This design was run with modified .lib files in place of the original ASAP7 PDK's. Gate delays, capacitances and power were changed (see the excerpt below), so these are not the results of the original ASAP7. The PDK's .lef, .gds and wire RC files are unchanged.

<file path="src/rtl/alu_nibble_serial.sv">
// Nibble-serial add/subtract unit: one 4-bit ripple adder is reused per clock,
// LS nibble first, with the carry held in a register between slices.

module adder_ripple_4bit (
   input  logic [3:0] a,
   input  logic [3:0] b,
   input  logic       cin,
   output logic [3:0] sum,
   output logic       cout
);
   logic [4:0] c;

   always_comb begin
      sum  = '0;
      c    = '0;
      c[0] = cin;
      for (int i = 0; i < 4; i++) begin
         sum[i]   = a[i] ^ b[i] ^ c[i];
         c[i + 1] = (a[i] & b[i]) | (c[i] & (a[i] ^ b[i]));
      end
      cout = c[4];
   end
endmodule

module alu_nibble_serial #(
   parameter int WIDTH = 8
) (
   input  logic             clk,
   input  logic             rst_n,
   input  logic             start,
   input  logic             op_sub,
   input  logic [WIDTH-1:0] a,
   input  logic [WIDTH-1:0] b,
   output logic             busy,
   output logic             done,
   output logic [WIDTH-1:0] result,
   output logic             carry,
   output logic             zero,
   output logic             overflow
);
   // state | meaning
   // IDLE  | waiting for start; outputs hold last completed op
   // RUN   | one nibble per clock through the adder, idx_q selects the slice
   localparam int NIB = WIDTH / 4;
   localparam int IW  = (NIB > 1) ? $clog2(NIB) : 1;

   typedef enum logic {IDLE, RUN} state_t;

   state_t           state_q, state_d;
   logic [WIDTH-1:0] opa_q, opa_d;
   logic [WIDTH-1:0] opb_q, opb_d;
   logic [WIDTH-1:0] partial_q, partial_d;
   logic [IW-1:0]    idx_q, idx_d;
   logic             creg_q, creg_d;
   logic             done_q, done_d;
   logic [WIDTH-1:0] result_q, result_d;
   logic             carry_q, carry_d;
   logic             zero_q, zero_d;
   logic             ovf_q, ovf_d;

   logic [3:0]       nib_a, nib_b, nib_sum;
   logic             nib_cout;
   logic [WIDTH-1:0] sum_full;

   adder_ripple_4bit u_adder (
      .a    (nib_a),
      .b    (nib_b),
      .cin  (creg_q),
      .sum  (nib_sum),
      .cout (nib_cout)
   );

   // Slice select by constant-index compare keeps every part-select static.
   always_comb begin
      nib_a    = '0;
      nib_b    = '0;
      sum_full = partial_q;
      for (int n = 0; n < NIB; n++) begin
         if (idx_q == IW'(n)) begin
            nib_a              = opa_q[4*n +: 4];
            nib_b              = opb_q[4*n +: 4];
            sum_full[4*n +: 4] = nib_sum;
         end
      end
   end

   always_comb begin
      state_d   = state_q;
      opa_d     = opa_q;
      opb_d     = opb_q;
      partial_d = partial_q;
      idx_d     = idx_q;
      creg_d    = creg_q;
      done_d    = 1'b0;
      result_d  = result_q;
      carry_d   = carry_q;
      zero_d    = zero_q;
      ovf_d     = ovf_q;
      case (state_q)
         IDLE: begin
            if (start) begin
               opa_d   = a;
               opb_d   = op_sub ? ~b : b;
               creg_d  = op_sub;
               idx_d   = '0;
               state_d = RUN;
            end
         end
         RUN: begin
            partial_d = sum_full;
            creg_d    = nib_cout;
            idx_d     = idx_q + IW'(1);
            if (idx_q == IW'(NIB - 1)) begin
               result_d = sum_full;
               carry_d  = nib_cout;
               zero_d   = (sum_full == '0);
               ovf_d    = (opa_q[WIDTH-1] == opb_q[WIDTH-1]) &&
                          (sum_full[WIDTH-1] != opa_q[WIDTH-1]);
               done_d   = 1'b1;
               state_d  = IDLE;
            end
         end
         default: state_d = IDLE;
      endcase
   end

   always_ff @(posedge clk or negedge rst_n) begin
      if (!rst_n) begin
         state_q   <= IDLE;
         opa_q     <= '0;
         opb_q     <= '0;
         partial_q <= '0;
         idx_q     <= '0;
         creg_q    <= 1'b0;
         done_q    <= 1'b0;
         result_q  <= '0;
         carry_q   <= 1'b0;
         zero_q    <= 1'b0;
         ovf_q     <= 1'b0;
      end else begin
         state_q   <= state_d;
         opa_q     <= opa_d;
         opb_q     <= opb_d;
         partial_q <= partial_d;
         idx_q     <= idx_d;
         creg_q    <= creg_d;
         done_q    <= done_d;
         result_q  <= result_d;
         carry_q   <= carry_d;
         zero_q    <= zero_d;
         ovf_q     <= ovf_d;
      end
   end

   assign busy     = (state_q == RUN);
   assign done     = done_q;
   assign result   = result_q;
   assign carry    = carry_q;
   assign zero     = zero_q;
   assign overflow = ovf_q;
endmodule

</file>
<file path="config.mk">
export PLATFORM = asap7
export DESIGN_NAME = alu_nibble_serial
export DESIGN_NICKNAME = d
export VERILOG_FILES = /design/src/rtl/alu_nibble_serial.sv
export SDC_FILE = /design/constraint.sdc
export NUM_CORES = 1
export LEC_CHECK = 0
export ABC_CLOCK_PERIOD_IN_PS = 1231
export BUFFER_PORTS_ARGS = -buffer_cell BUFx2_ASAP7_75t_R
export CAP_MARGIN = 0
export CORE_ASPECT_RATIO = 1.2
export CORE_UTILIZATION = 55
export CORNER = WC
export DETAILED_ROUTE_END_ITERATION = 7
export PLACE_DENSITY = 0.84
export SYNTH_ARGS = -nofsm -noshare
export SYNTH_HDL_FRONTEND = slang
export SYNTH_SLANG_ARGS = --single-unit
export WC_NLDM_LIB_FILES = /design/modified/asap7sc7p5t_AO_RVT_SS_nldm_211120.lib /design/modified/asap7sc7p5t_INVBUF_RVT_SS_nldm_220122.lib /design/modified/asap7sc7p5t_OA_RVT_SS_nldm_211120.lib /design/modified/asap7sc7p5t_SIMPLE_RVT_SS_nldm_211120.lib /design/modified/asap7sc7p5t_SEQ_RVT_SS_nldm_220123.lib
</file>
<file path="constraint.sdc">
# times in ps, capacitances in fF
create_clock -name clk -period 1231 [get_ports clk]
set_input_delay 307.75 -clock clk [delete_from_list [all_inputs] [get_ports clk]]
set_output_delay 307.75 -clock clk [all_outputs]
set_load 3 [all_outputs]
</file>
<file path="asap7_excerpts/config.mk">
# From asap7/config.mk (excerpt)
# The design's config.mk overrides what is set with ?=.
export DONT_USE_CELLS          = *x1p*_ASAP7* *xp*_ASAP7*
export DONT_USE_CELLS          += SDF* ICG*
export IO_PLACER_H             ?= M4
export IO_PLACER_V             ?= M5
export MIN_ROUTING_LAYER       ?= M2
export MIN_CLK_ROUTING_LAYER   ?= M4
export MAX_ROUTING_LAYER       ?= M7
</file>
<file path="asap7_excerpts/tech.lef">
# From asap7/lef/asap7_tech_1x_201209.lef (excerpt)
LAYER M2
  TYPE ROUTING ;
  DIRECTION HORIZONTAL ;
  WIDTH 0.018 ;
  PITCH 0.045 0.036 ;
END M2
LAYER M3
  TYPE ROUTING ;
  DIRECTION VERTICAL ;
  PITCH 0.036 ;
  WIDTH 0.018 ;
END M3
LAYER M4
  TYPE ROUTING ;
  DIRECTION HORIZONTAL ;
  PITCH 0.048 ;
  WIDTH 0.024 ;
END M4
LAYER M5
  TYPE ROUTING ;
  DIRECTION VERTICAL ;
  PITCH 0.048 ;
  WIDTH 0.024 ;
END M5
LAYER M6
  TYPE ROUTING ;
  DIRECTION HORIZONTAL ;
  PITCH 0.064 ;
  WIDTH 0.032 ;
END M6
LAYER M7
  TYPE ROUTING ;
  DIRECTION VERTICAL ;
  PITCH 0.064 ;
  WIDTH 0.032 ;
  TYPE ROUTING ;
  DIRECTION VERTICAL ;
END M7
# From asap7/lef/asap7sc7p5t_28_R_1x_220121a.lef (excerpt)
SITE asap7sc7p5t
  CLASS CORE ;
  SIZE 0.054 BY 0.270 ;
END asap7sc7p5t
</file>
<file path="asap7_excerpts/setRC.tcl">
# From asap7/setRC.tcl (excerpt)
# Resistance in kohm and capacitance in fF, per um of wire. Final timing uses extracted values instead.
set_layer_rc -layer M2 -resistance 4.62311E-02 -capacitance 1.84542E-01
set_layer_rc -layer M3 -resistance 3.63251E-02 -capacitance 1.53955E-01
set_layer_rc -layer M4 -resistance 2.03083E-02 -capacitance 1.89434E-01
set_layer_rc -layer M5 -resistance 1.93005E-02 -capacitance 1.71593E-01
set_layer_rc -layer M6 -resistance 1.18619E-02 -capacitance 1.76146E-01
set_layer_rc -layer M7 -resistance 1.25311E-02 -capacitance 1.47030E-01
set_wire_rc -signal -resistance 3.23151E-02 -capacitance 1.73323E-01
set_wire_rc -clock -resistance 5.13971E-02 -capacitance 1.44549E-01
</file>
<file path="asap7_excerpts/modified/cells.lib">
/* modified .lib: these are not the original PDK's values */
/* Excerpt of the modified library that the flow read. It holds, for a selection of cell families,
   the type with the most total area after synthesis of run 1. It also covers part of the worst
   setup path after layout of run 1. Delay tables are given for some arcs of that path, cut to the
   rows and columns near its slews and loads. The other tables are samples, cut to their first index
   points. Units and nominal conditions, the same in each file, are given once. Everything else is
   left out. */
/* /design/modified/asap7sc7p5t_AO_RVT_SS_nldm_211120.lib (modified) */
library (asap7sc7p5t_AO_RVT_SS_nldm_211120) {
  delay_model : table_lookup;
  capacitive_load_unit (1,ff);
  leakage_power_unit : "1pW";
  time_unit : "1ps";
  voltage_unit : "1V";
  nom_voltage : 0.63;
  lu_table_template (delay_template_7x7_x1) {
    variable_1 : input_net_transition;
    variable_2 : total_output_net_capacitance;
  }
  cell (AOI21x1_ASAP7_75t_R) {
    area : 0.11664;
    leakage_power () {
      value : 3093;
    }
    pin (Y) {
      direction : output;
      function : "(!A1 * !B) + (!A2 * !B)";
      timing () {
        related_pin : "A1";
        timing_sense : negative_unate;
        timing_type : combinational;
        cell_rise (delay_template_7x7_x1) {
          index_1 ("5, 10, 20");
          index_2 ("0.36, 0.72");
          values ( \
            "6.50403, 7.83146", \
            "7.14604, 8.48313", \
            "8.36104, 9.76342" \
          );
        }
      }
    }
    pin (A1) {
      direction : input;
      capacitance : 0.761793;
      rise_capacitance : 0.755399;
      fall_capacitance : 0.761793;
    }
    pin (A2) {
      direction : input;
      capacitance : 0.65516;
      rise_capacitance : 0.65516;
      fall_capacitance : 0.653496;
    }
    pin (B) {
      direction : input;
      capacitance : 0.789099;
      rise_capacitance : 0.789099;
      fall_capacitance : 0.787538;
    }
  }
}
/* /design/modified/asap7sc7p5t_INVBUF_RVT_SS_nldm_220122.lib (modified) */
library (asap7sc7p5t_INVBUF_RVT_SS_nldm_211120) {
  lu_table_template (delay_template_7x7_x1) {
    variable_1 : input_net_transition;
    variable_2 : total_output_net_capacitance;
  }
  cell (BUFx2_ASAP7_75t_R) {
    area : 0.0729;
    pin (Y) {
      direction : output;
      function : "A";
      timing () {
        related_pin : "A";
        timing_sense : positive_unate;
        timing_type : combinational;
        cell_rise (delay_template_7x7_x1) {
          index_1 ("40, 80");
          index_2 ("2.88, 5.76, 11.52");
          values ( \
            "42.8358, 52.7079, 71.6862", \
            "53.3832, 63.3846, 82.4968" \
          );
        }
      }
    }
    pin (A) {
      direction : input;
      capacitance : 0.349485;
      rise_capacitance : 0.349485;
      fall_capacitance : 0.349399;
    }
  }
  cell (BUFx3_ASAP7_75t_R) {
    area : 0.08748;
    leakage_power () {
      value : 5714.28;
    }
    pin (Y) {
      direction : output;
      function : "A";
    }
    pin (A) {
      direction : input;
      capacitance : 0.405518;
      rise_capacitance : 0.405483;
      fall_capacitance : 0.405518;
    }
  }
  cell (INVx1_ASAP7_75t_R) {
    area : 0.04374;
    leakage_power () {
      value : 1506.25;
    }
    pin (Y) {
      direction : output;
      function : "!A";
      timing () {
        related_pin : "A";
        timing_sense : negative_unate;
        timing_type : combinational;
        cell_rise (delay_template_7x7_x1) {
          index_1 ("80, 160, 320");
          index_2 ("5.76, 11.52");
          values ( \
            "40.9123, 62.2473", \
            "55.8081, 79.9501", \
            "75.5856, 109.26" \
          );
        }
      }
    }
    pin (A) {
      direction : input;
      capacitance : 0.4688;
      rise_capacitance : 0.4688;
      fall_capacitance : 0.468271;
    }
  }
}
/* /design/modified/asap7sc7p5t_OA_RVT_SS_nldm_211120.lib (modified) */
library (asap7sc7p5t_OA_RVT_SS_nldm_211120) {
  lu_table_template (delay_template_7x7_x1) {
    variable_1 : input_net_transition;
    variable_2 : total_output_net_capacitance;
  }
  power_lut_template (power_template_7x7_x1) {
    variable_1 : input_transition_time;
    variable_2 : total_output_net_capacitance;
  }
  cell (OA21x2_ASAP7_75t_R) {
    area : 0.10206;
    leakage_power () {
      value : 3518.91;
    }
    pin (Y) {
      direction : output;
      function : "(A1 * B) + (A2 * B)";
      timing () {
        related_pin : "A1";
        timing_sense : positive_unate;
        timing_type : combinational;
        cell_rise (delay_template_7x7_x1) {
          index_1 ("5, 10, 20");
          index_2 ("1.44, 2.88");
          values ( \
            "26.5736, 31.6796", \
            "27.921, 33.034", \
            "30.959, 36.0476" \
          );
        }
      }
      internal_power () {
        related_pin : "B";
        when : "(!A1 * A2)";
        rise_power (power_template_7x7_x1) {
          index_1 ("5, 10, 20");
          index_2 ("1.44, 2.88, 5.76");
          values ( \
            "0.0770862, 0.0804726, 0.0836276", \
            "0.0760077, 0.0792747, 0.0824841", \
            "0.074186, 0.0771445, 0.0803494" \
          );
        }
      }
    }
    pin (A1) {
      direction : input;
      capacitance : 0.400144;
      rise_capacitance : 0.396498;
      fall_capacitance : 0.400144;
    }
    pin (A2) {
      direction : input;
      capacitance : 0.423481;
      rise_capacitance : 0.423481;
      fall_capacitance : 0.422873;
    }
    pin (B) {
      direction : input;
      capacitance : 0.414654;
      rise_capacitance : 0.414654;
      fall_capacitance : 0.409927;
    }
  }
}
/* /design/modified/asap7sc7p5t_SIMPLE_RVT_SS_nldm_211120.lib (modified) */
library (asap7sc7p5t_SIMPLE_RVT_SS_nldm_211120) {
  lu_table_template (delay_template_7x7_x1) {
    variable_1 : input_net_transition;
    variable_2 : total_output_net_capacitance;
  }
  power_lut_template (power_template_7x7_x1) {
    variable_1 : input_transition_time;
    variable_2 : total_output_net_capacitance;
  }
  cell (AND3x1_ASAP7_75t_R) {
    area : 0.08748;
    leakage_power () {
      value : 1613.35;
    }
    pin (Y) {
      direction : output;
      function : "(A * B * C)";
      timing () {
        related_pin : "A";
        timing_sense : positive_unate;
        timing_type : combinational;
        cell_rise (delay_template_7x7_x1) {
          index_1 ("5, 10, 20");
          index_2 ("0.72, 1.44");
          values ( \
            "23.625, 27.9227", \
            "24.5168, 28.7892", \
            "26.5609, 30.8459" \
          );
        }
      }
    }
    pin (A) {
      direction : input;
      capacitance : 0.570615;
      rise_capacitance : 0.568928;
      fall_capacitance : 0.570615;
    }
    pin (B) {
      direction : input;
      capacitance : 0.531578;
      rise_capacitance : 0.531578;
      fall_capacitance : 0.522063;
    }
    pin (C) {
      direction : input;
      capacitance : 0.530757;
      rise_capacitance : 0.530757;
      fall_capacitance : 0.519403;
    }
  }
  cell (FAx1_ASAP7_75t_R) {
    area : 0.20412;
    leakage_power () {
      value : 5920.58;
    }
    pin (CON) {
      direction : output;
      function : "(!A * !B) + (!A * !CI) + (!B * !CI)";
      timing () {
        related_pin : "A";
        timing_sense : negative_unate;
        timing_type : combinational;
        cell_rise (delay_template_7x7_x1) {
          index_1 ("5, 10");
          index_2 ("0.72, 1.44");
          values ( \
            "19.1559, 25.2841", \
            "20.2749, 26.4218" \
          );
        }
      }
    }
    pin (SN) {
      direction : output;
      function : "(A * B * !CI) + (A * !B * CI) + (!A * B * CI) + (!A * !B * !CI)";
    }
    pin (A) {
      direction : input;
      capacitance : 1.44602;
      rise_capacitance : 1.44602;
      fall_capacitance : 1.44318;
    }
    pin (B) {
      direction : input;
      capacitance : 1.5822;
      rise_capacitance : 1.58133;
      fall_capacitance : 1.5822;
    }
    pin (CI) {
      direction : input;
      capacitance : 1.20065;
      rise_capacitance : 1.19669;
      fall_capacitance : 1.20065;
    }
  }
  cell (NAND2x1_ASAP7_75t_R) {
    area : 0.08748;
    leakage_power () {
      value : 2141.79;
    }
    pin (Y) {
      direction : output;
      function : "(!A) + (!B)";
      timing () {
        related_pin : "A";
        timing_sense : negative_unate;
        timing_type : combinational;
        cell_rise (delay_template_7x7_x1) {
          index_1 ("5, 10, 20");
          index_2 ("0.72, 1.44");
          values ( \
            "11.926, 15.7076", \
            "13.236, 17.05", \
            "16.0545, 19.8454" \
          );
        }
      }
      internal_power () {
        related_pin : "B";
        rise_power (power_template_7x7_x1) {
          index_1 ("5, 10, 20");
          index_2 ("0.72, 1.44, 2.88");
          values ( \
            "0.0743203, 0.076645, 0.078336", \
            "0.071268, 0.0741787, 0.0761947", \
            "0.0688978, 0.0704678, 0.0734069" \
          );
        }
      }
    }
    pin (A) {
      direction : input;
      capacitance : 0.961895;
      rise_capacitance : 0.961895;
      fall_capacitance : 0.928117;
    }
    pin (B) {
      direction : input;
      capacitance : 0.961422;
      rise_capacitance : 0.961326;
      fall_capacitance : 0.961422;
    }
  }
  cell (NOR2x1_ASAP7_75t_R) {
    area : 0.08748;
    leakage_power () {
      value : 2055.85;
    }
    pin (Y) {
      direction : output;
      function : "(!A * !B)";
      timing () {
        related_pin : "A";
        timing_sense : negative_unate;
        timing_type : combinational;
        cell_rise (delay_template_7x7_x1) {
          index_1 ("5, 10");
          index_2 ("0.72, 1.44, 2.88");
          values ( \
            "10.598, 14.132, 21.1231", \
            "11.8384, 15.3987, 22.4184" \
          );
        }
      }
    }
    pin (A) {
      direction : input;
      capacitance : 0.676948;
      rise_capacitance : 0.657426;
      fall_capacitance : 0.676948;
    }
    pin (B) {
      direction : input;
      capacitance : 0.688071;
      rise_capacitance : 0.688071;
      fall_capacitance : 0.68683;
    }
  }
  cell (OR2x6_ASAP7_75t_R) {
    area : 0.17496;
    leakage_power () {
      value : 8593.11;
    }
    pin (Y) {
      direction : output;
      function : "(A) + (B)";
      timing () {
        related_pin : "A";
        timing_sense : positive_unate;
        timing_type : combinational;
        cell_rise (delay_template_7x7_x1) {
          index_1 ("5, 10");
          index_2 ("2.88, 5.76, 11.52");
          values ( \
            "14.8187, 17.0534, 20.9725", \
            "15.7044, 18.0001, 21.9156" \
          );
        }
      }
    }
    pin (A) {
      direction : input;
      capacitance : 0.655063;
      rise_capacitance : 0.655063;
      fall_capacitance : 0.654551;
    }
    pin (B) {
      direction : input;
      capacitance : 0.645191;
      rise_capacitance : 0.63469;
      fall_capacitance : 0.645191;
    }
  }
  cell (TIEHIx1_ASAP7_75t_R) {
    area : 0.04374;
    leakage_power () {
      value : 1.8282;
    }
    pin (H) {
      direction : output;
      function : "1";
    }
  }
  cell (XNOR2x2_ASAP7_75t_R) {
    area : 0.16038;
    leakage_power () {
      value : 4067.15;
    }
    pin (Y) {
      direction : output;
      function : "(A * B) + (!A * !B)";
      timing () {
        related_pin : "A";
        timing_sense : positive_unate;
        timing_type : combinational;
        when : "B";
        cell_rise (delay_template_7x7_x1) {
          index_1 ("5, 10");
          index_2 ("1.44, 2.88");
          values ( \
            "26.7475, 31.6838", \
            "27.8575, 32.7955" \
          );
        }
      }
    }
    pin (A) {
      direction : input;
      capacitance : 0.631534;
      rise_capacitance : 0.630964;
      fall_capacitance : 0.631534;
    }
    pin (B) {
      direction : input;
      capacitance : 0.601154;
      rise_capacitance : 0.601154;
      fall_capacitance : 0.541554;
    }
  }
}
/* /design/modified/asap7sc7p5t_SEQ_RVT_SS_nldm_220123.lib (modified) */
library (asap7sc7p5t_SEQ_RVT_SS_nldm_220123) {
  lu_table_template (delay_template_7x7) {
    variable_1 : input_net_transition;
    variable_2 : total_output_net_capacitance;
  }
  power_lut_template (passive_power_template_7x1) {
    variable_1 : input_transition_time;
  }
  cell (DFFASRHQNx1_ASAP7_75t_R) {
    area : 0.37908;
    leakage_power () {
      value : 8729.57;
    }
    pin (QN) {
      direction : output;
      function : "IQN";
      timing () {
        related_pin : "CLK";
        timing_sense : non_unate;
        timing_type : rising_edge;
        cell_fall (delay_template_7x7) {
          index_1 ("20, 40, 80");
          index_2 ("5.76, 11.52");
          values ( \
            "111.781, 139.888", \
            "117.715, 145.852", \
            "127.239, 155.38" \
          );
        }
      }
    }
    pin (CLK) {
      direction : input;
      capacitance : 0.325487;
      rise_capacitance : 0.325487;
      fall_capacitance : 0.325047;
      internal_power () {
        when : "(!D * !RESETN * !SETN * !QN)";
        rise_power (passive_power_template_7x1) {
          index_1 ("5, 10, 20");
          values ( \
            "0.125238, 0.124311, 0.122842" \
          );
        }
      }
    }
    pin (D) {
      direction : input;
      capacitance : 0.395858;
      rise_capacitance : 0.395858;
      fall_capacitance : 0.39127;
    }
    pin (RESETN) {
      direction : input;
      capacitance : 0.528019;
      rise_capacitance : 0.528019;
      fall_capacitance : 0.525799;
    }
    pin (SETN) {
      direction : input;
      capacitance : 0.769807;
      rise_capacitance : 0.769807;
      fall_capacitance : 0.769425;
    }
    ff (IQN,IQNN) {
      clear : "!SETN";
      clocked_on : "CLK";
      next_state : "!D";
      preset : "!RESETN";
    }
  }
}
</file>
(results with the modified .lib)
* Cells and area after synthesis of run 1, for the excerpt's cell types
Cells by type:
- DFFASRHQNx1 | number 35, total area 13.268 sq um
- OA21x2 | number 21, total area 2.143 sq um
- NAND2x1 | number 24, total area 2.100 sq um
- BUFx3 | number 16, total area 1.400 sq um
- BUFx2 | number 19, total area 1.385 sq um
- INVx1 | number 27, total area 1.181 sq um
- AOI21x1 | number 9, total area 1.050 sq um
- FAx1 | number 4, total area 0.816 sq um
- AND3x1 | number 9, total area 0.787 sq um
- XNOR2x2 | number 4, total area 0.642 sq um
- NOR2x1 | number 4, total area 0.350 sq um
- OR2x6 | number 1, total area 0.175 sq um
- TIEHIx1 | number 1, total area 0.044 sq um
- types not in the excerpt (12) | number 37, total area 4.666 sq um
- all cells | number 211, total area 30.006 sq um

* Worst setup path after layout of run 1, arc by arc
Loads are pin plus wire capacitance. Wire resistance can move a delay away from a plain table lookup.
Launch: path kind flip-flop to output port, clock arrival at the launching flip-flop 69.9 ps
Arcs:
- DFFASRHQNx1 | arc CLK -> QN, edges rise -> fall, wire delay to the input 0.0 ps, slew at the input 38.4 ps, fanout 9, load capacitance 7.34 fF, cell delay 124.7 ps
- INVx1 | arc A -> Y, edges fall -> rise, wire delay to the input 0.3 ps, slew at the input 90.4 ps, fanout 11, load capacitance 7.25 fF, cell delay 47.9 ps
- BUFx2 | arc A -> Y, edges rise -> rise, wire delay to the input 1.0 ps, slew at the input 70.9 ps, fanout 1, load capacitance 3.25 fF, cell delay 52.1 ps
End of the path: data arrival time 296.3 ps, data required time 923.2 ps, path slack 626.9 ps

(results with the modified .lib)
==> results.cfg, run 1 <==
[pwr]
p_leak_nw = 482
power_density_mw_per_mm2 = 3500
max-vdd-ir-drop_uv = 1000

[worst_hold_path]
hold_depth = 1
hp-class = register to register

[clock_network]
clockRootBuffer = BUFx2
htreeDepth = 2
cts.sink_count = 35
cts_resized = 0
clock_latency_ps = 70
holdBufCountCts = 0
cts_tree = done
postCtsSetupRepairBufs = 0
clockBufferDepth = 2
cts.clk_slew.worst_paths_ps = 39
numCtsBuffers = 5

[sta]
post-route-period-util_pct = 49.1
setup_viol = 0
slew_headroom_pct = 22.4
fin_worst_skew_ps = 4.97
hold_viol = 0
rsz0062_at_grt = false
worst_pin_slew_ps = 248
max_clock_freq_mhz = 1660
tns_ps = 0
slew_viol_final = 0
fin_crit_ps = 604

[finish]
final_area_um2 = 31.9
n_antenna_cell = 0
nets = 265
area_delta_synth_final_pct = 6.27
fillers = 277
drive_gt1_share_pct = 32.6

[critical_path]
reg2reg_depth = 11
worst_setup_path_end_kind = output port
reg2reg_setup_slack_ps = 713
cp-start-kind = register
worstPathArrival_ps = 296
worstPathMaxFanout = 11
path_class = register to output port
critical_path_required_ps = 923

[detailed_routing]
routed_wirelength_um = 409
drcViolationCount = 0
drtIter0Drc = 35
vias_per_cell = 5.48
final_antenna_net_count = 0
drt_pass1_iterations = 3
routedWlPerCell_um = 1.36
via_count = 1645

[global_routing]
grt_pass1_wl_um = 689
grt_start_max_net_pins = 36
grt_util_all_layers_pct = 6.09
grt_pass1_vias = 1606
grt_overflow = 0

[floorplan]
ioPinCount = 33
die_h_um = 10.1
die_area_um2 = 88.2
num_rows = 29
die_w_um = 8.74
coreArea_um2 = 52.4
initial_core_util_pct = 57.2

[run_status]
outcome = finished clean

[placed_design]
portBuffers = 32
postPlaceCellArea_um2 = 31.2
gp_congestion = 0.485
hpwl_um = 316

[synth]
yosysUniqueCellTypes = 25
yosys_warnings = 1
syn_area_um2 = 30.0
synth_area_per_cell_um2 = 0.142
synth_seq_cells = 35
synth_cells = 211
seq_area_frac_synth_pct = 44.2

[flow_run]
drv_cap = 0
-- worst paths after layout --
path	to	startpoint
max	busy	busy
min	result[5]	result[5]
max reg2reg	overflow	idx_q
min reg2reg	result[5]	result[5]
max in group asynchronous	opa_q[1]	rst_n
min in group asynchronous	result[0]	rst_n
-- stage by stage --
step	worst slack [ps]	hold slack (ps)	cells	power (W)	utilization (%)
final	627	59.0	300	0.000112	60.8
after global routing	613	62.2	300	0.000119	60.8
after CTS	627	59.3	300	0.000113	60.8
after detailed placement	711	61.8	292	0.000103	59.5
after global placement	714	60.6	292	0.000101	59.5
after floorplan	735	58.1	245	0.000106	-
-- state kept, by name, indices dropped and copies added, names as in the netlist, 4 cells and up --
name	flops
opa_q	8
opb_q	8
partial_q	4
result	8
-- cell usage in the layout (no fill, tap or decap) --
cell and instances:
BUFx2 38, DFFASRHQNx1 35, TIEHIx1 35, INVx1 27, NAND2x1 24, OA21x2 21
AO21x1 10, AND3x1 9, AOI21x1 9, XOR2x2 4, AND2x2 4, NOR2x1 4
XNOR2x2 4, FAx1 4, AND2x4 2, OR3x1 2, AND4x1 2, AND5x1 2
BUFx4f 2, OR2x6 1, INVx6 1, NAND2x2 1, OA211x2 1
-- final cells by class --
cell class	count	area (um^2)	share of cell area (%)
clock buffers	8	0.671	2.10
inverters	28	1.30	4.07
multi-input cells	104	11.1	34.8
flip-flops and latches	35	13.3	41.6
well taps	58	1.69	5.30
tie cells	35	1.53	4.80
repair buffers	32	2.33	7.32
-- logic make-up after synthesis --
group / share of synthesized area (%)
XOR/XNOR: 4.28
buffers and inverters: 18.7
other: 0.146
adder cells (fa/ha/maj): 2.72
flip-flops: 44.2
AND/OR/NAND/NOR: 16.0
AO/OA/AOI/OAI: 13.9
-- where the power goes --
group | internal (W) | switching, W | leakage [nW]
Combinational | 0.0000263 | 0.0000376 | 270
Clock | 0.00000306 | 0.00000661 | 19.0
Sequential | 0.0000270 | 0.0000106 | 192
Total | 0.0000564 | 0.0000548 | 482
-- cells in the mapped netlist --
master / count / area share [%]
DFFASRHQNx1: 35 / 44
INVx1: 27 / 3.9
NAND2x1: 24 / 7.0
OA21x2: 21 / 7.1
BUFx2: 19 / 4.6
BUFx3: 16 / 4.7
AO21x1: 10 / 2.9
AND3x1: 9 / 2.6
AOI21x1: 9 / 3.5
BUFx6f: 5 / 2.4
AND2x2: 4 / 1.2
FAx1: 4 / 2.7
NOR2x1: 4 / 1.2
XNOR2x2: 4 / 2.1
XOR2x2: 4 / 2.1
BUFx12f: 3 / 2.6
AND2x4: 2 / 0.97
AND4x1: 2 / 0.68
AND5x1: 2 / 0.78
OR3x1: 2 / 0.58
INVx6: 1 / 0.39
NAND2x2: 1 / 0.49
OA211x2: 1 / 0.39
OR2x6: 1 / 0.58
TIEHIx1: 1 / 0.15
-- worst max-delay path, stage by stage (launching register included) --
cell,delay [ps]
DFFASRHQNx1,125
INVx1,48
BUFx2,52
-- layer usage --
metal	vias to the layer above	part of all wire [%]	routed length (um)	track usage (%)
M5	0	3.7	15	2.51
M6	0	0	0	0
M3	88	51	207	12.0
M4	19	11	43	2.97
M2	898	35	143	12.5
M1	640	-	-	-
M7	-	0	0	0
Power figures use the tool's default switching activity.
==> inputs of run 2 (changes only) <==
ABC_CLOCK_PERIOD_IN_PS = 570   (was 1231)
clock period = 570 ps   (was 1231 ps; I/O delays follow)
(results with the modified .lib)
==> run 2 against run 1 <==
  * Register-to-register slack worse by 620 ps
  * Total power increased by 120%
  * Sequential power up 110%
  * Clock-buffer cell count shrank 2
  * First-iteration DRC count shrank 23%
  * Final cell count is the same
  * Via count down 0.73%
  * Utilization about the same
  * Die area unchanged
  * Critical path depth rose by 9
  * Sequential share of layout area hardly changed
==> results.cfg, run 2 (synthesized netlist as in run 1, its figures left out) <==
[run_status]
outcome = finished clean

[critical_path]
path_class = register to register
worst_setup_path_end_kind = register
worstPathArrival_ps = 522
cpMaxStageDelayCell = DFFASRHQNx1
cp_cell_sequence = OA21x2, FAx1, INVx1, FAx1, INVx1, FAx1, INVx1, FAx1, INVx1, AND5x1, OR3x1
worstPathMaxFanout = 15
cpPeakStageDelay_ps = 143
cp-start-kind = register
critical_path_required_ps = 617

[sta]
rsz0062_at_grt = false
setup_viol = 0
worst_pin_slew_ps = 186
hold_viol = 0
max_clock_freq_mhz = 2110
fin_crit_ps = 475
slew_headroom_pct = 41.7
slew_viol_final = 0
post-route-period-util_pct = 83.3
fin_worst_skew_ps = 6.72
tns_ps = 0

[worst_hold_path]
hp-class = register to register

[detailed_routing]
final_antenna_net_count = 0
routedWlPerCell_um = 1.43
drtIter0Drc = 27
drcViolationCount = 0
vias_per_cell = 5.44
via_count = 1633
routed_wirelength_um = 428
drt_pass1_iterations = 3

[floorplan]
die_h_um = 10.1
die_area_um2 = 88.2
coreArea_um2 = 52.4
num_rows = 29
die_w_um = 8.74
ioPinCount = 33
initial_core_util_pct = 57.2

[clock_network]
clock_latency_ps = 70
cts_resized = 0
cts.clk_slew.worst_paths_ps = 39
cts_tree = done
clockRootBuffer = BUFx2
cts.sink_count = 35
postCtsSetupRepairBufs = 0
holdBufCountCts = 0
numCtsBuffers = 5
htreeDepth = 2
clockBufferDepth = 2

[flow_run]
drv_cap = 0

[global_routing]
grt_overflow = 0
grt_start_max_net_pins = 36
grt_pass1_wl_um = 698
grtUsagem2_pct = 11.5
grt_pass1_vias = 1645
busiest_layer = M3
grt_util_all_layers_pct = 6.35
m3_usage_pct = 14.0
use_m4_pct = 3.07

[placed_design]
postPlaceCellArea_um2 = 31.4
portBuffers = 32
gp_congestion = 0.497
hpwl_um = 338

[pwr]
power_density_mw_per_mm2 = 7580
p_leak_nw = 483
max-vdd-ir-drop_uv = 2020

[finish]
area_delta_synth_final_pct = 6.32
nets = 266
n_antenna_cell = 0
layout_commonest_cell = BUFx2
final_area_um2 = 31.9
drive_gt1_share_pct = 32.6
layout_common_cells = BUFx2, DFFASRHQNx1, TIEHIx1
run 2: routing by layer:
metal	wire, um	vias to the layer above
M2	139	903
M7	0	-
M3	229	70
M1	-	641
M4	40	19
M5	18	0
M6	0	0
run 2: final timing paths:
path / cells past startpoint / end / slack (ps) / start
min in group asynchronous: 1 / result[1] / 103 / rst_n
max: 11 / overflow / 95 / idx_q
max in group asynchronous: 1 / opb_q[0] / 421 / rst_n
max reg2reg: 11 / overflow / 95 / idx_q
min reg2reg: 1 / result[7] / 58 / result[7]
min: 1 / result[7] / 58 / result[7]
run 2: report_power, final:
group	total, W	switching [W]	internal [W]
Sequential	0.0000797	0.0000211	0.0000584
Combinational	0.000143	0.0000851	0.0000574
Clock	0.0000192	0.0000142	0.00000503
Total	0.000242	0.000120	0.000121
run 2: worst max-delay path, delay by kind of cell, from the launching register on:
family,cells,cell delay (ps)
AO/OA/AOI/OAI,1,53
AND/OR/NAND/NOR,2,56
flip-flops,1,143
buffers and inverters,4,53
adder cells (fa/ha/maj),4,147
run 2: layout make-up:
cell class                 count  area (um^2)
clock buffer                   6        0.481
clock inverter                 1       0.0583
fill                         285         20.5
inverter                      28         1.30
multi-input combinational    104         11.1
sequential                    35         13.3
tap                           58         1.69
tie                           35         1.53
timing repair buffer          33         2.48
run 2: through the flow:
stage | hold slack [ps] | cells | setup slack [ps] | util [%] | power (W)
after global placement | 60.7 | 293 | 114 | 59.8 | 0.000219
final | 58.1 | 300 | 95.0 | 60.8 | 0.000242
after CTS | 58.9 | 300 | 95.4 | 60.8 | 0.000243
after global routing | 61.8 | 300 | 79.6 | 60.8 | 0.000255
after detailed placement | 61.4 | 293 | 99.4 | 59.8 | 0.000224
after floorplan | 58.1 | 245 | 73.8 | - | 0.000228
